==> src/rtl/serial_adder.sv <==
// Bit-serial adder: one full-adder cell and a carry flop, one bit per clock, LSB first.
// Optional subtract mode (sub_in port) is enabled by defining SERIAL_ADDER_SUB_EN.
module serial_adder #(
  parameter int WIDTH = 8
) (
  input  logic             clk,
  input  logic             rst,
  input  logic             start,
  input  logic [WIDTH-1:0] a_in,
  input  logic [WIDTH-1:0] b_in,
  input  logic             c_in,
`ifdef SERIAL_ADDER_SUB_EN
  input  logic             sub_in,
`endif
  output logic             busy,
  output logic             done,
  output logic [WIDTH-1:0] sum,
  output logic             carry,
  output logic             overflow
);

  localparam int CW = $clog2(WIDTH) + 1;
  localparam logic [CW-1:0] LAST = CW'(WIDTH - 1);

  typedef enum logic [1:0] {IDLE, RUN, DONE} state_e;

  state_e           state_q, state_d;
  logic [WIDTH-1:0] aSh_q, aSh_d;
  logic [WIDTH-1:0] bSh_q, bSh_d;
  logic [WIDTH-1:0] resSh_q, resSh_d;
  logic [WIDTH-1:0] sum_q, sum_d;
  logic [CW-1:0]    cnt_q, cnt_d;
  logic             cy_q, cy_d;
  logic             carry_q, carry_d;
  logic             ovf_q, ovf_d;

  logic             bitSum, bitCarry, load;
  logic [WIDTH-1:0] bLoad;
  logic             cyLoad;

  // Subtraction is a + ~b + 1, so only the loaded B operand and initial carry change.
`ifdef SERIAL_ADDER_SUB_EN
  assign bLoad  = sub_in ? ~b_in : b_in;
  assign cyLoad = sub_in ? 1'b1 : c_in;
`else
  assign bLoad  = b_in;
  assign cyLoad = c_in;
`endif

  assign bitSum   = aSh_q[0] ^ bSh_q[0] ^ cy_q;
  assign bitCarry = (aSh_q[0] & bSh_q[0]) | (cy_q & (aSh_q[0] ^ bSh_q[0]));

  always_comb begin
    state_d = state_q;
    aSh_d   = aSh_q;
    bSh_d   = bSh_q;
    resSh_d = resSh_q;
    sum_d   = sum_q;
    cnt_d   = cnt_q;
    cy_d    = cy_q;
    carry_d = carry_q;
    ovf_d   = ovf_q;
    load    = 1'b0;

    case (state_q)
      IDLE: begin
        if (start) begin
          load    = 1'b1;
          state_d = RUN;
        end
      end
      RUN: begin
        aSh_d   = aSh_q >> 1;
        bSh_d   = bSh_q >> 1;
        resSh_d = {bitSum, resSh_q[WIDTH-1:1]};
        cy_d    = bitCarry;
        cnt_d   = cnt_q + CW'(1);
        // On the MSB cycle cy_q is the carry into bit WIDTH-1, giving overflow directly.
        if (cnt_q == LAST) begin
          state_d = DONE;
          sum_d   = {bitSum, resSh_q[WIDTH-1:1]};
          carry_d = bitCarry;
          ovf_d   = cy_q ^ bitCarry;
        end
      end
      DONE: begin
        if (start) begin
          load    = 1'b1;
          state_d = RUN;
        end else begin
          state_d = IDLE;
        end
      end
      default: state_d = IDLE;
    endcase

    if (load) begin
      aSh_d   = a_in;
      bSh_d   = bLoad;
      cy_d    = cyLoad;
      cnt_d   = '0;
      resSh_d = '0;
    end
  end

  always_ff @(posedge clk or posedge rst) begin
    if (rst) begin
      state_q <= IDLE;
      aSh_q   <= '0;
      bSh_q   <= '0;
      resSh_q <= '0;
      sum_q   <= '0;
      cnt_q   <= '0;
      cy_q    <= 1'b0;
      carry_q <= 1'b0;
      ovf_q   <= 1'b0;
    end else begin
      state_q <= state_d;
      aSh_q   <= aSh_d;
      bSh_q   <= bSh_d;
      resSh_q <= resSh_d;
      sum_q   <= sum_d;
      cnt_q   <= cnt_d;
      cy_q    <= cy_d;
      carry_q <= carry_d;
      ovf_q   <= ovf_d;
    end
  end

  assign busy     = (state_q == RUN);
  assign done     = (state_q == DONE);
  assign sum      = sum_q;
  assign carry    = carry_q;
  assign overflow = ovf_q;

endmodule

==> config.mk <==
export PLATFORM = ihp-sg13g2
export DESIGN_NAME = serial_adder
export DESIGN_NICKNAME = d
export VERILOG_FILES = /design/src/rtl/serial_adder.sv
export SDC_FILE = /design/constraint.sdc
export NUM_CORES = 1
export LEC_CHECK = 0
export ABC_AREA = 1
export BUFFER_PORTS_ARGS = -buffer_cell sg13g2_buf_2
export CAP_MARGIN = 20
export CORE_ASPECT_RATIO = 1.4
export CORE_MARGIN = 20
export CORE_UTILIZATION = 45
export CTS_BUF_LIST = sg13g2_buf_16
export DETAILED_ROUTE_END_ITERATION = 8
export MAX_ROUTING_LAYER = Metal4
export PLACE_DENSITY = 0.68
export SLEW_MARGIN = 0
export SYNTH_ARGS = -nofsm -noshare
export SYNTH_HDL_FRONTEND = slang
export SYNTH_SLANG_ARGS = --single-unit
==> constraint.sdc <==
create_clock -name clk -period 3.05 [get_ports clk]
set_clock_uncertainty 0.2 [all_clocks]
set_input_delay 0.7625 -clock clk [delete_from_list [all_inputs] [get_ports clk]]
set_output_delay 0.7625 -clock clk [all_outputs]
set_load 0.01 [all_outputs]
# Yosys cells after proc, flatten, opt, wreduce, memory -nomap -nowiden
# Cells that the tools add are included.
# op_classes
addsub,1
n_bitwise,6
n_mux,16
eq_ne,5
n_reduce_logical,5
# op_table
cell,n
8-bit 2-to-1 mux,6
4-bit 2-to-1 mux,2
2-bit one-hot mux with 3 select lines,1
1-bit 2-to-1 mux,5
4-bit by 1-bit adder with 4-bit output (second input constant),1
4-bit by 3-bit == test with 1-bit output (second input constant),1
2-bit 2-to-1 mux,2
2-bit AND reduction,2
1-bit XOR,3
1-bit AND,2
2-bit by 1-bit == test with 1-bit output (second input constant),1
2-bit == test (second input constant),1
2-bit logical NOT,1
2-bit by 1-bit != test with 1-bit output (second input constant),1
2-bit != test (second input constant),1
2-bit nonzero test,1
2-bit OR reduction,1
1-bit OR,1
# totals
elab_cells,42
reg_bits,41

# Depth between registers and ports, before layout
# Gate-level depths: netlist (run 1).
# depth
ltp_word,5
mapped_depth,7

# Least setup slack after synthesis (run 1)
# No wires, ideal clock.
# synth_path
kind,input port to flip-flop
startpoint,in start
endpoint,reg aSh_q[0]
arrival_ns,1.207
setup_time_ns,0.128
stages,5
slack_ns,1.515
path_cell_list,nand2_2 inv_2 buf_1 a22oi_1 o21ai_1
# synth_via
elab_chain_cells,3
# synth_rtl
element,line_no,source
"start, declared",8,"input logic start,"
1-bit 2-to-1 mux *,"67, 87",
1-bit 2-to-1 mux *,n/a,
8-bit 2-to-1 mux or 2-bit nonzero test (tied branches),n/a,
"end signal, assigned",119,aSh_q <= aSh_d;
"end, declared",28,"logic [WIDTH-1:0] aSh_q, aSh_d;"
# Mark *: on every way between the ends. The rest lies on a longest branch, timed or not.
# A chain may end at the register's enable or synchronous reset.

# Final worst setup path (run 1)
# layout_path
startpoint,in start
endpoint,reg aSh_q[2]
# Same word-level chain as after synthesis.

==> results of run 1 <==
[final cells by class]
| cell class | count | area (um^2) | share of cell area, % |
|---|---|---|---|
| inverters | 27 | 158 | 4.05 |
| clock buffers | 9 | 408 | 10.5 |
| multi-input cells | 116 | 983 | 25.2 |
| repair buffers | 46 | 390 | 10.0 |
| flip-flops and latches | 40 | 1960 | 50.3 |
[synthesized netlist by cell type]
cell	n
nand2_2	1
a21oi_1	3
a22oi_1	13
inv_2	3
dfrbpq_1	40
o21ai_1	22
inv_4	1
nand3_1	4
buf_2	3
buf_4	1
nor3_1	2
nand2_1	58
nor3_2	1
buf_1	3
nor2_2	2
nor2b_1	1
nand2b_1	2
inv_1	23
nand3b_1	1
nor2_1	5
xnor2_1	1
[sequential cells by signal (all words and copies together) (netlist names)]
register / cells
aSh_q: 8
bSh_q: 8
sum: 8
resSh_q: 7
cnt_q: 4
state_q: 2
carry: 1
cy_q: 1
overflow: 1
[worst paths after layout]
check                              to  slack (ns)  cells past startpoint
max reg2reg                  aSh_q[2]        1.44                      8
max                          aSh_q[2]        1.37                      7
min in group asynchronous    bSh_q[2]        0.71                      2
min reg2reg                    sum[4]        0.08                      2
max in group asynchronous  resSh_q[2]        1.49                      4
min                            sum[4]        0.08                      2
[metal layers]
metal / vias up / routed length, um / track usage [%]
Metal1: 739 / - / -
Metal2: 582 / 2600 / 12.5
Metal3: 16 / 2490 / 8.49
Metal4: 0 / 84 / 0
Metal5: - / 0 / -
[worst max-delay path, delay by kind of cell]
kind / cells / cell delay [ns]
and+or+nand+nor: 1 / 0.12
buffers and inverters: 4 / 0.49
AOI/OAI and AO/OA: 2 / 0.14
[report_power, final]
part           switching (mW)  internal, mW
sequential             0.0839          1.03
combinational           0.267         0.178
clock                   0.155         0.427
total                   0.507          1.64
[stage by stage]
step / area (um^2) / instances
6_report: 3900 / 238
5_1_grt: 3900 / 238
3_5_place_dp: 3490 / 229
4_1_cts: 3900 / 238
3_3_place_gp: 3490 / 229
2_1_floorplan: 3160 / 190
[cells by family after synthesis]
| logic type | share of synthesized area [%] |
|---|---|
| AO/OA/AOI/OAI | 11.6 |
| XOR/XNOR | 0.459 |
| buffers and inverters | 7.00 |
| flip-flops | 61.9 |
| AND/OR/NAND/NOR | 19.0 |
==> results.txt, run 1 <==
----------------------------------------------------
[Floorplan]
  Starting utilization of the core area ... roughly 47%
  Y dimension of the die ... 139 um
  Number of tapcells ... 0
  Die X-Extent ... roughly 110 um
  Area of the placeable core ... between 6000 and 7000 um^2
  Total number of placement rows ... 25
  I/O pins ... 32
  Area of the die ... between 15000 and 20000 um^2

[Routing]
  Number of routed nets with antenna violations ... 0
  Router iterations before antenna repair ... 4
  Detailed Route WL ... between 5 and 6 mm
  Via Count ... roughly 1300
  DRT iter0 DRCs ... 73
  Wire per inst ... 21.7 um
  Drc violations ... 0
  Via density per instance ... between 5 and 6

[Synthesis]
  Post-synthesis instance area ... between 3000 and 4000 um^2
  Biggest area contributors in the synthesized netlist ... dfrbpq_1 (62%), nand2_1 (13%), o21ai_1 (6.3%), a22oi_1 (4.5%), inv_1 (4.0%)
  Count of state elements after synthesis ... 40
  Sequential fraction of the synthesis area ... between 60% and 70%
  Area share of the leading cell type in the synthesized netlist ... between 60% and 70%
  Library cell with the largest summed area after synthesis ... dfrbpq_1
  Number of cells produced by synthesis ... 190
  Avg Synthesized Cell Area ... ~17 um^2
  Synth unique cells ... 21
  Synth Net Count ... between 200 and 250
  YS warnings ... 1

[CTS]
  CTS H-tree lvls ... 3
  Reg clk slew, reported paths ... 0.02 ns
  Clock tree from TritonCTS ... built
  Clock root buffer ... buf_16
  Clock sink total ... 40
  Worst skew pair latency ... roughly 0.16 ns
  Total clock buffers created by CTS ... 9
  Max Buffers Root-to-Sink ... 2
  Postcts setup bufs ... 0
  Post_cts resized ... 0
  Hold bufs inserted after CTS ... 0

[STA]
  Final critical-path required period ... roughly 1.7 ns
  Final hold violations ... 0
  Pins over their fanout limit ... 0
  Slew margin rel. ... between 90% and 100%
  Number of pins exceeding their max-slew limit in the final report ... 0
  Final Cycle Share ... a little over half
  Worst Tran Pin Value ... roughly 0.22 ns
  Setup repair after global routing missed its margin ... no
  Setup slack after layout ... around 1.4 ns
  Setup violations, final ... 0
  Sum of negative setup slack ... 0 ns
  Hold slack final ... approximately 0.08 ns
  Top achievable clock speed ... 596 MHz

[Layout]
  Fill cells ... around 360
  Ant. Diodes ... 0
  Area added between synthesis and finish ... 23.2%
  Layout cell share with drive strength beyond 1 ... ~20%
  Nets@finish ... 260
  Commonest cells after routing, fill and taps aside ... nand2_1 (58), dfrbpq_1 (40), buf_2 (31)
  Utilization after layout ... between 50 and 60%
  Commonest non-fill, non-tap cell in the layout ... nand2_1

[Worst setup path]
  Most used cell along the critical path ... buf_1
  Worst Setup SP ... start
  Crit Path Max Fanout ... 8
  Crit-path slowest cell ... buf_1
  Type of element capturing the critical path ... flip-flop
  Chain of cells forming the critical path ... buf_2, nand2_2, inv_2, buf_1, buf_1, a22oi_1, o21ai_1
  Startpoint Class ... input pin
  Arrival @ worst endpoint ... 1.50 ns
  Start of the worst register-to-register path ... state_q[0]
  Setup Crit Path Kind ... input pin to flip-flop
  Largest incremental delay on the critical path ... ~0.19 ns
  Worst Path Required ... between 2 and 3 ns

[Placement]
  Minimum setup slack after placement ... roughly 1.2 ns
  Final estimated routing congestion in global placement ... about 0.65
  Placed wire-length estimate ... around 4 mm
  Number of port buffers ... 31

[Global routing]
  Global-route wire length before repair ... between 8 and 9 mm
  Leftover overflow at the end of global routing ... 0
  Number of antenna violations at the first check in global routing ... 0
  Maximum number of pins on one net before global-route repair ... 9
  Vias in the first global route ... between 1000 and 1500
  Global-route total usage across every layer ... ~7.2%

[Power]
  Power density normalized to cell area ... ~550 nW/um^2
  Worst supply voltage drop on vdd ... 4480 uV
  Static Leak ... roughly 200 nW
  Total power draw ... between 2 and 2.5 mW

[Run]
  MaxCap Viol Count ... 0

[Min path]
  Type of the most critical hold path ... flip-flop to flip-flop
  Worst Hold Launch ... sum[4]

[Outcome]
  Run status ... finished, final reports clean

----------------------------------------------------
Note: power is estimated with default switching activity, not from simulation.
==> inputs of run 2 (changes only) <==
clock period = 1.73 ns   (was 3.05 ns; I/O delays follow)
==> results.txt, run 2 (synthesis gave the netlist of run 1 again) <==
----------------------------------------------------
[Worst setup path]
  Worst flop-to-flop path endpoint ... sum[5] (was aSh_q[2])
  Arrival @ worst endpoint ... 0.85 ns (was 1.50 ns)
  Worst Path Required ... 1.10 ns (was 2.88 ns)
  Type of element capturing the critical path ... output pin (was flip-flop)
  Crit Path Max Fanout ... 8 (unchanged)
  Worst R2R Setup Slack ... 0.42 ns (was 1.44 ns)
  Chain of cells forming the critical path ... inv_2, nor2_2, buf_2, buf_2 (was buf_2, nand2_2, inv_2, buf_1, buf_1, a22oi_1, o21ai_1)
  Startpoint Class ... flip-flop (was input pin)
  Largest incremental delay on the critical path ... 0.19 ns (about the same)
  Setup Crit Path Kind ... flip-flop to output pin (was input pin to flip-flop)
  Most used cell along the critical path ... buf_2 (was buf_1)
  Crit-path slowest cell ... nor2_2 (was buf_1)
  Worst reg-to-reg path cell count ... 7 (was 8)
  Start of the worst register-to-register path ... state_q[0] (unchanged)

[Floorplan]
  Area of the die ... 15400 um^2 (unchanged)
  Y dimension of the die ... 139 um (unchanged)
  Starting utilization of the core area ... 47.5% (unchanged)
  Area of the placeable core ... 6670 um^2 (unchanged)
  Number of tapcells ... 0 (unchanged)
  I/O pins ... 32 (unchanged)
  Die X-Extent ... 111 um (unchanged)
  Total number of placement rows ... 25 (unchanged)

[CTS]
  Worst skew pair latency ... 0.16 ns (about the same)
  Clock tree from TritonCTS ... built (unchanged)
  Hold bufs inserted after CTS ... 0 (unchanged)
  CTS H-tree lvls ... 3 (unchanged)
  Clock sink total ... 40 (unchanged)
  Total clock buffers created by CTS ... 9 (unchanged)
  Postcts setup bufs ... 0 (unchanged)
  Max Buffers Root-to-Sink ... 2 (unchanged)
  Post_cts resized ... 0 (unchanged)
  Clock root buffer ... buf_16 (unchanged)
  Reg clk slew, reported paths ... 0.02 ns (about the same)

[Routing]
  Metal3 wire length ... 2.41 mm (was 2.49 mm)
  Number of routed nets with antenna violations ... 0 (unchanged)
  Wire per inst ... 20.9 um (was 21.7 um)
  Sum of routed wire segments on Metal2 ... 2.56 mm (was 2.60 mm)
  Drc violations ... 0 (unchanged)
  Detailed Route WL ... 4.99 mm (was 5.17 mm)
  DR WL Metal4 ... 13 um (was 84 um)
  Via Count ... 1318 (was 1337)
  Via density per instance ... 5.51 (was 5.62)
  Router iterations before antenna repair ... 4 (unchanged)
  DRT iter0 DRCs ... 84 (was 73)

[Power]
  Switching portion of total power ... 23.6% (about the same)
  Total power draw ... 3.79 mW (was 2.14 mW)
  Static Leak ... 193 nW (was 198 nW)
  Fraction of power consumed by sequential logic ... 52.0% (about the same)
  Power density normalized to cell area ... 965 nW/um^2 (was 550 nW/um^2)
  P_int ... 2.89 mW (was 1.64 mW)
  Logic pwr share ... 20.8% (about the same)
  Worst supply voltage drop on vdd ... 6340 uV (was 4480 uV)
  Switching power ... 893 uW (was 507 uW)
  Clock network fraction of design power ... 27.2% (about the same)

[Min path]
  Min-Delay Path Depth ... 2 (unchanged)
  Type of the most critical hold path ... flip-flop to flip-flop (unchanged)
  Hold EP ... sum[4] (unchanged)
  Worst Hold Launch ... sum[4] (unchanged)

[STA]
  Final hold violations ... 0 (unchanged)
  Worst Tran Pin Value ... 0.228 ns (was 0.221 ns)
  Pins over their fanout limit ... 0 (unchanged)
  Setup repair after global routing missed its margin ... no (unchanged)
  Final Cycle Share ... around 86%
  Slew margin rel. ... 90.9% (was 91.2%)
  Number of pins exceeding their max-slew limit in the final report ... 0 (unchanged)
  Final critical-path required period ... between 1 and 1.5 ns
  Sum of negative setup slack ... 0 ns (unchanged)
  Setup violations, final ... 0 (unchanged)
  Top achievable clock speed ... between 600 and 700 MHz

[Global routing]
  Vias in the first global route ... 1363 (was 1384)
  Number of antenna violations at the first check in global routing ... 0 (unchanged)
  Maximum number of pins on one net before global-route repair ... 9 (unchanged)
  Leftover overflow at the end of global routing ... 0 (unchanged)
  Global-route wire length before repair ... 7.94 mm (was 8.55 mm)
  Global-route total usage across every layer ... 6.77% (was 7.16%)

[Placement]
  Number of port buffers ... 31 (unchanged)
  Final estimated routing congestion in global placement ... 0.647 (was 0.654)
  Placed wire-length estimate ... 3.90 mm (was 3.99 mm)

[Layout]
  Nets@finish ... 261 (was 260)
  Area added between synthesis and finish ... 24.0% (was 23.2%)
  Commonest cells after routing, fill and taps aside ... nand2_1 (58), dfrbpq_1 (40), buf_2 (32) (was nand2_1 (58), dfrbpq_1 (40), buf_2 (31))
  Commonest non-fill, non-tap cell in the layout ... nand2_1 (unchanged)
  Layout cell share with drive strength beyond 1 ... 20.9% (was 20.2%)
  Ant. Diodes ... 0 (unchanged)

[Outcome]
  Run status ... finished, final reports clean (unchanged)

[Run]
  MaxCap Viol Count ... 0 (unchanged)

----------------------------------------------------
[run 2: changes by cell type in the layout (fill, tap and decap cells not counted)]
cell / before / now
buf_1: 15 / 14
buf_2: 31 / 32
buf_8: 0 / 1
[run 2: worst max path at each step]
| stage | start | to | slack, ns | depth (start not counted) |
|---|---|---|---|---|
| 2_1_floorplan | rst | aSh_q[0] | 0.19 | 1 |
| 3_3_place_gp | start | aSh_q[3] | 0.27 | 7 |
| 3_5_place_dp | start | bSh_q[5] | 0.23 | 7 |
| 4_1_cts | state_q[0] | busy | 0.22 | 4 |
| 5_1_grt | state_q[0] | busy | 0.17 | 4 |
| 6_report | state_q[0] | busy | 0.25 | 4 |
[run 2: worst max-delay path, delay by kind of cell, from the launching register on]
kind | cells | cell delay, ns
buf+inv | 3 | 0.32
flops | 1 | 0.18
simple gates | 1 | 0.19
[run 2: layer usage]
metal / GRT usage (%) / share of wire, % / vias up
Metal1: - / - / 739
Metal2: 11.6 / 51 / 573
Metal3: 8.21 / 48 / 6
Metal4: 0 / 0.26 / 0
Metal5: - / 0 / -
[run 2: power by group through the flow]
stage / Clock (mW) / Sequential, mW / Combinational (mW)
2_1_floorplan: 0 / 1.96 / 0.547
3_3_place_gp: 0 / 1.97 / 0.787
3_5_place_dp: 0 / 1.98 / 0.806
4_1_cts: 1.05 / 1.97 / 0.805
5_1_grt: 1.08 / 2.00 / 0.903
6_report: 1.03 / 1.97 / 0.788
[run 2: layout make-up]
| cell class | instances | area [um^2] |
|---|---|---|
| Sequential cell | 40 | 1960 |
| Multi-Input combinational cell | 116 | 983 |
| Clock buffer | 9 | 408 |
| Inverter | 27 | 158 |
| Timing Repair Buffer | 47 | 415 |
| Fill cell | 373 | 2740 |
[run 2: stage by stage]
| step | setup slack [ns] | util (%) | hold WS [ns] | cells | area (um^2) |
|---|---|---|---|---|---|
| CTS | 0.220 | 58.9 | 0.0842 | 239 | 3920 |
| floorplan | 0.193 | - | 0.0680 | 190 | 3160 |
| global route | 0.172 | 58.9 | 0.0943 | 239 | 3920 |
| global placement | 0.268 | 52.7 | 0.0745 | 230 | 3520 |
| detailed placement | 0.227 | 52.7 | 0.0774 | 230 | 3520 |
| finish | 0.245 | 58.9 | 0.0795 | 239 | 3920 |
==> inputs of run 3 (changes only) <==
GPL_TIMING_DRIVEN = 0   (was not set)
==> results.txt, run 3 (synthesis gave the netlist of run 1 again) <==
----------------------------------------------------
[Outcome]
  Run status ... finished, final reports clean (unchanged)

[Layout]
  Commonest cells after routing, fill and taps aside ... nand2_1 (58), dfrbpq_1 (40), buf_2 (34) (was nand2_1 (58), dfrbpq_1 (40), buf_2 (32))
  Utilization after layout ... 59.2% (was 58.9%)
  Nets@finish ... 265 (was 261)
  Commonest non-fill, non-tap cell in the layout ... nand2_1 (unchanged)
  Fill cells ... 366 (was 373)
  Layout cell share with drive strength beyond 1 ... 21.4% (was 20.9%)
  Area added between synthesis and finish ... 24.8% (was 24.0%)
  Multi-input gate area in the final layout ... 983 um^2 (unchanged)
  Ant. Diodes ... 0 (unchanged)
  Register area ... 1960 um^2 (unchanged)

[CTS]
  Clock tree from TritonCTS ... built (unchanged)
  Postcts setup bufs ... 0 (unchanged)
  Post_cts resized ... 0 (unchanged)
  CTS H-tree lvls ... 3 (unchanged)
  Hold bufs inserted after CTS ... 0 (unchanged)
  Total clock buffers created by CTS ... 9 (unchanged)
  Reg clk slew, reported paths ... 0.02 ns (about the same)
  Worst skew pair latency ... 0.16 ns (about the same)
  Clock sink total ... 40 (unchanged)
  Max Buffers Root-to-Sink ... 2 (unchanged)
  Clock root buffer ... buf_16 (unchanged)

[Routing]
  Router iterations before antenna repair ... 4 (unchanged)
  DRT iter0 DRCs ... 92 (was 84)
  Wire per inst ... 22.9 um (was 20.9 um)
  Via Count ... 1335 (was 1318)
  Number of routed nets with antenna violations ... 0 (unchanged)
  Via density per instance ... 5.49 (was 5.51)
  Drc violations ... 0 (unchanged)
  Detailed Route WL ... 5.57 mm (was 4.99 mm)

[Floorplan]
  Total number of placement rows ... 25 (unchanged)
  I/O pins ... 32 (unchanged)
  Area of the placeable core ... 6670 um^2 (unchanged)
  Die X-Extent ... 111 um (unchanged)
  Area of the die ... 15400 um^2 (unchanged)
  Starting utilization of the core area ... 47.5% (unchanged)
  Number of tapcells ... 0 (unchanged)
  Y dimension of the die ... 139 um (unchanged)

[Global routing]
  Global-route wire length before repair ... 8.86 mm (was 7.94 mm)
  Maximum number of pins on one net before global-route repair ... 9 (unchanged)
  Global-route total usage across every layer ... 7.47% (was 6.77%)
  Vias in the first global route ... 1412 (was 1363)
  Leftover overflow at the end of global routing ... 0 (unchanged)
  Number of antenna violations at the first check in global routing ... 0 (unchanged)

[STA]
  Setup repair after global routing missed its margin ... no (unchanged)
  Top achievable clock speed ... 697 MHz (was 674 MHz)
  Number of pins exceeding their max-slew limit in the final report ... 0 (unchanged)
  Setup violations, final ... 0 (unchanged)
  Final Cycle Share ... 82.9% (was 85.8%)
  Final hold violations ... 0 (unchanged)
  Pins over their fanout limit ... 0 (unchanged)
  Worst Tran Pin Value ... 0.221 ns (was 0.228 ns)
  Slew margin rel. ... 91.2% (was 90.9%)
  Setup slack after layout ... 0.295 ns (was 0.245 ns)
  Final critical-path required period ... 1.43 ns (was 1.48 ns)
  Sum of negative setup slack ... 0 ns (unchanged)

[Worst setup path]
  Startpoint Class ... input pin (was flip-flop)
  Type of element capturing the critical path ... flip-flop (was output pin)
  Crit Path Max Fanout ... 8 (unchanged)
  Arrival @ worst endpoint ... 1.27 ns (was 0.85 ns)
  Worst reg-to-reg path cell count ... 8 (was 7)
  Start of the worst register-to-register path ... state_q[0] (unchanged)
  Chain of cells forming the critical path ... buf_2, nand2_2, inv_2, nor2_2, inv_2, buf_2, buf_1, o21ai_1 (was inv_2, nor2_2, buf_2, buf_2)
  Worst Path Required ... 1.56 ns (was 1.10 ns)
  Worst Setup SP ... start (was state_q[0])
  Crit-path slowest cell ... buf_1 (was nor2_2)
  Largest incremental delay on the critical path ... 0.18 ns (was 0.19 ns)
  Setup Crit Path Kind ... input pin to flip-flop (was flip-flop to output pin)

[Power]
  Switching power ... 932 uW (was 893 uW)
  Power density normalized to cell area ... 974 nW/um^2 (was 965 nW/um^2)
  Fraction of power consumed by sequential logic ... 51.1% (was 52.0%)
  Switching portion of total power ... 24.2% (was 23.6%)
  P_int ... 2.91 mW (was 2.89 mW)
  Worst supply voltage drop on vdd ... 7440 uV (was 6340 uV)
  Logic pwr share ... 21.9% (was 20.8%)
  Clock network fraction of design power ... 27.0% (was 27.2%)
  Static Leak ... 194 nW (was 193 nW)

[Placement]
  Placed wire-length estimate ... 4.20 mm (was 3.90 mm)
  Final estimated routing congestion in global placement ... 0.633 (was 0.647)
  Minimum setup slack after placement ... 0.117 ns (was 0.227 ns)
  Number of port buffers ... 31 (unchanged)

[Min path]
  Type of the most critical hold path ... flip-flop to flip-flop (unchanged)
  Worst Hold Launch ... sum[1] (was sum[4])
  Min-Delay Path Depth ... 2 (unchanged)

[Run]
  MaxCap Viol Count ... 0 (unchanged)

----------------------------------------------------
==> run 3: cell types whose count changed in the layout (fill, tap and decap cells not counted), sizes merged <==
| cell | previous run | this run |
|---|---|---|
| buf | 56 | 60 |
==> run 3: power by group through the flow <==
stage	combinational [mW]	sequential (mW)	clock, mW
after floorplan	0.547	1.96	0
after global routing	0.962	2.00	1.08
final	0.844	1.96	1.04
after CTS	0.858	1.97	1.05
after detailed placement	0.859	1.97	0
after global placement	0.789	1.97	0
==> run 3: metrics by stage <==
stage	cells	cell area, um^2	power (mW)	hold slack (ns)
after floorplan	190	3160	2.51	0.0680
after global placement	221	3450	2.76	0.0748
after detailed placement	234	3540	2.83	0.0772
after CTS	243	3950	3.88	0.0843
after global routing	243	3950	4.04	0.0973
final	243	3950	3.85	0.0818
==> run 3: worst max-delay path: cells and delay by family <==
| family | cells | cell delay, ns |
|---|---|---|
| AOI/OAI and AO/OA | 1 | 0.09 |
| buffers and inverters | 5 | 0.54 |
| and+or+nand+nor | 2 | 0.20 |
==> run 3: cell type report <==
| class | count | share of cell area, % |
|---|---|---|
| plain buffers | 7 | 1.61 |
| flip-flops and latches | 40 | 49.6 |
| clock buffers | 9 | 10.3 |
| inverters | 27 | 4.00 |
| multi-input cells | 116 | 24.9 |
| repair buffers | 44 | 9.51 |
==> run 3: final timing paths <==
kind | slack (ns) | endpoint
worst min-delay path | 0.08 | sum[1]
worst max register to register | 0.40 | sum[2]
max in group asynchronous | 0.50 | aSh_q[5]
min in group asynchronous | 0.45 | cnt_q[3]
worst min register to register | 0.08 | sum[1]
worst max-delay path | 0.30 | aSh_q[1]
==> run 3: metal layers <==
metal / GRT usage [%] / up-vias / wire length, um
Metal1: - / 750 / -
Metal2: 13.5 / 583 / 2980
Metal3: 8.58 / 2 / 2590
Metal4: 0 / 0 / 2
Metal5: - / - / 0
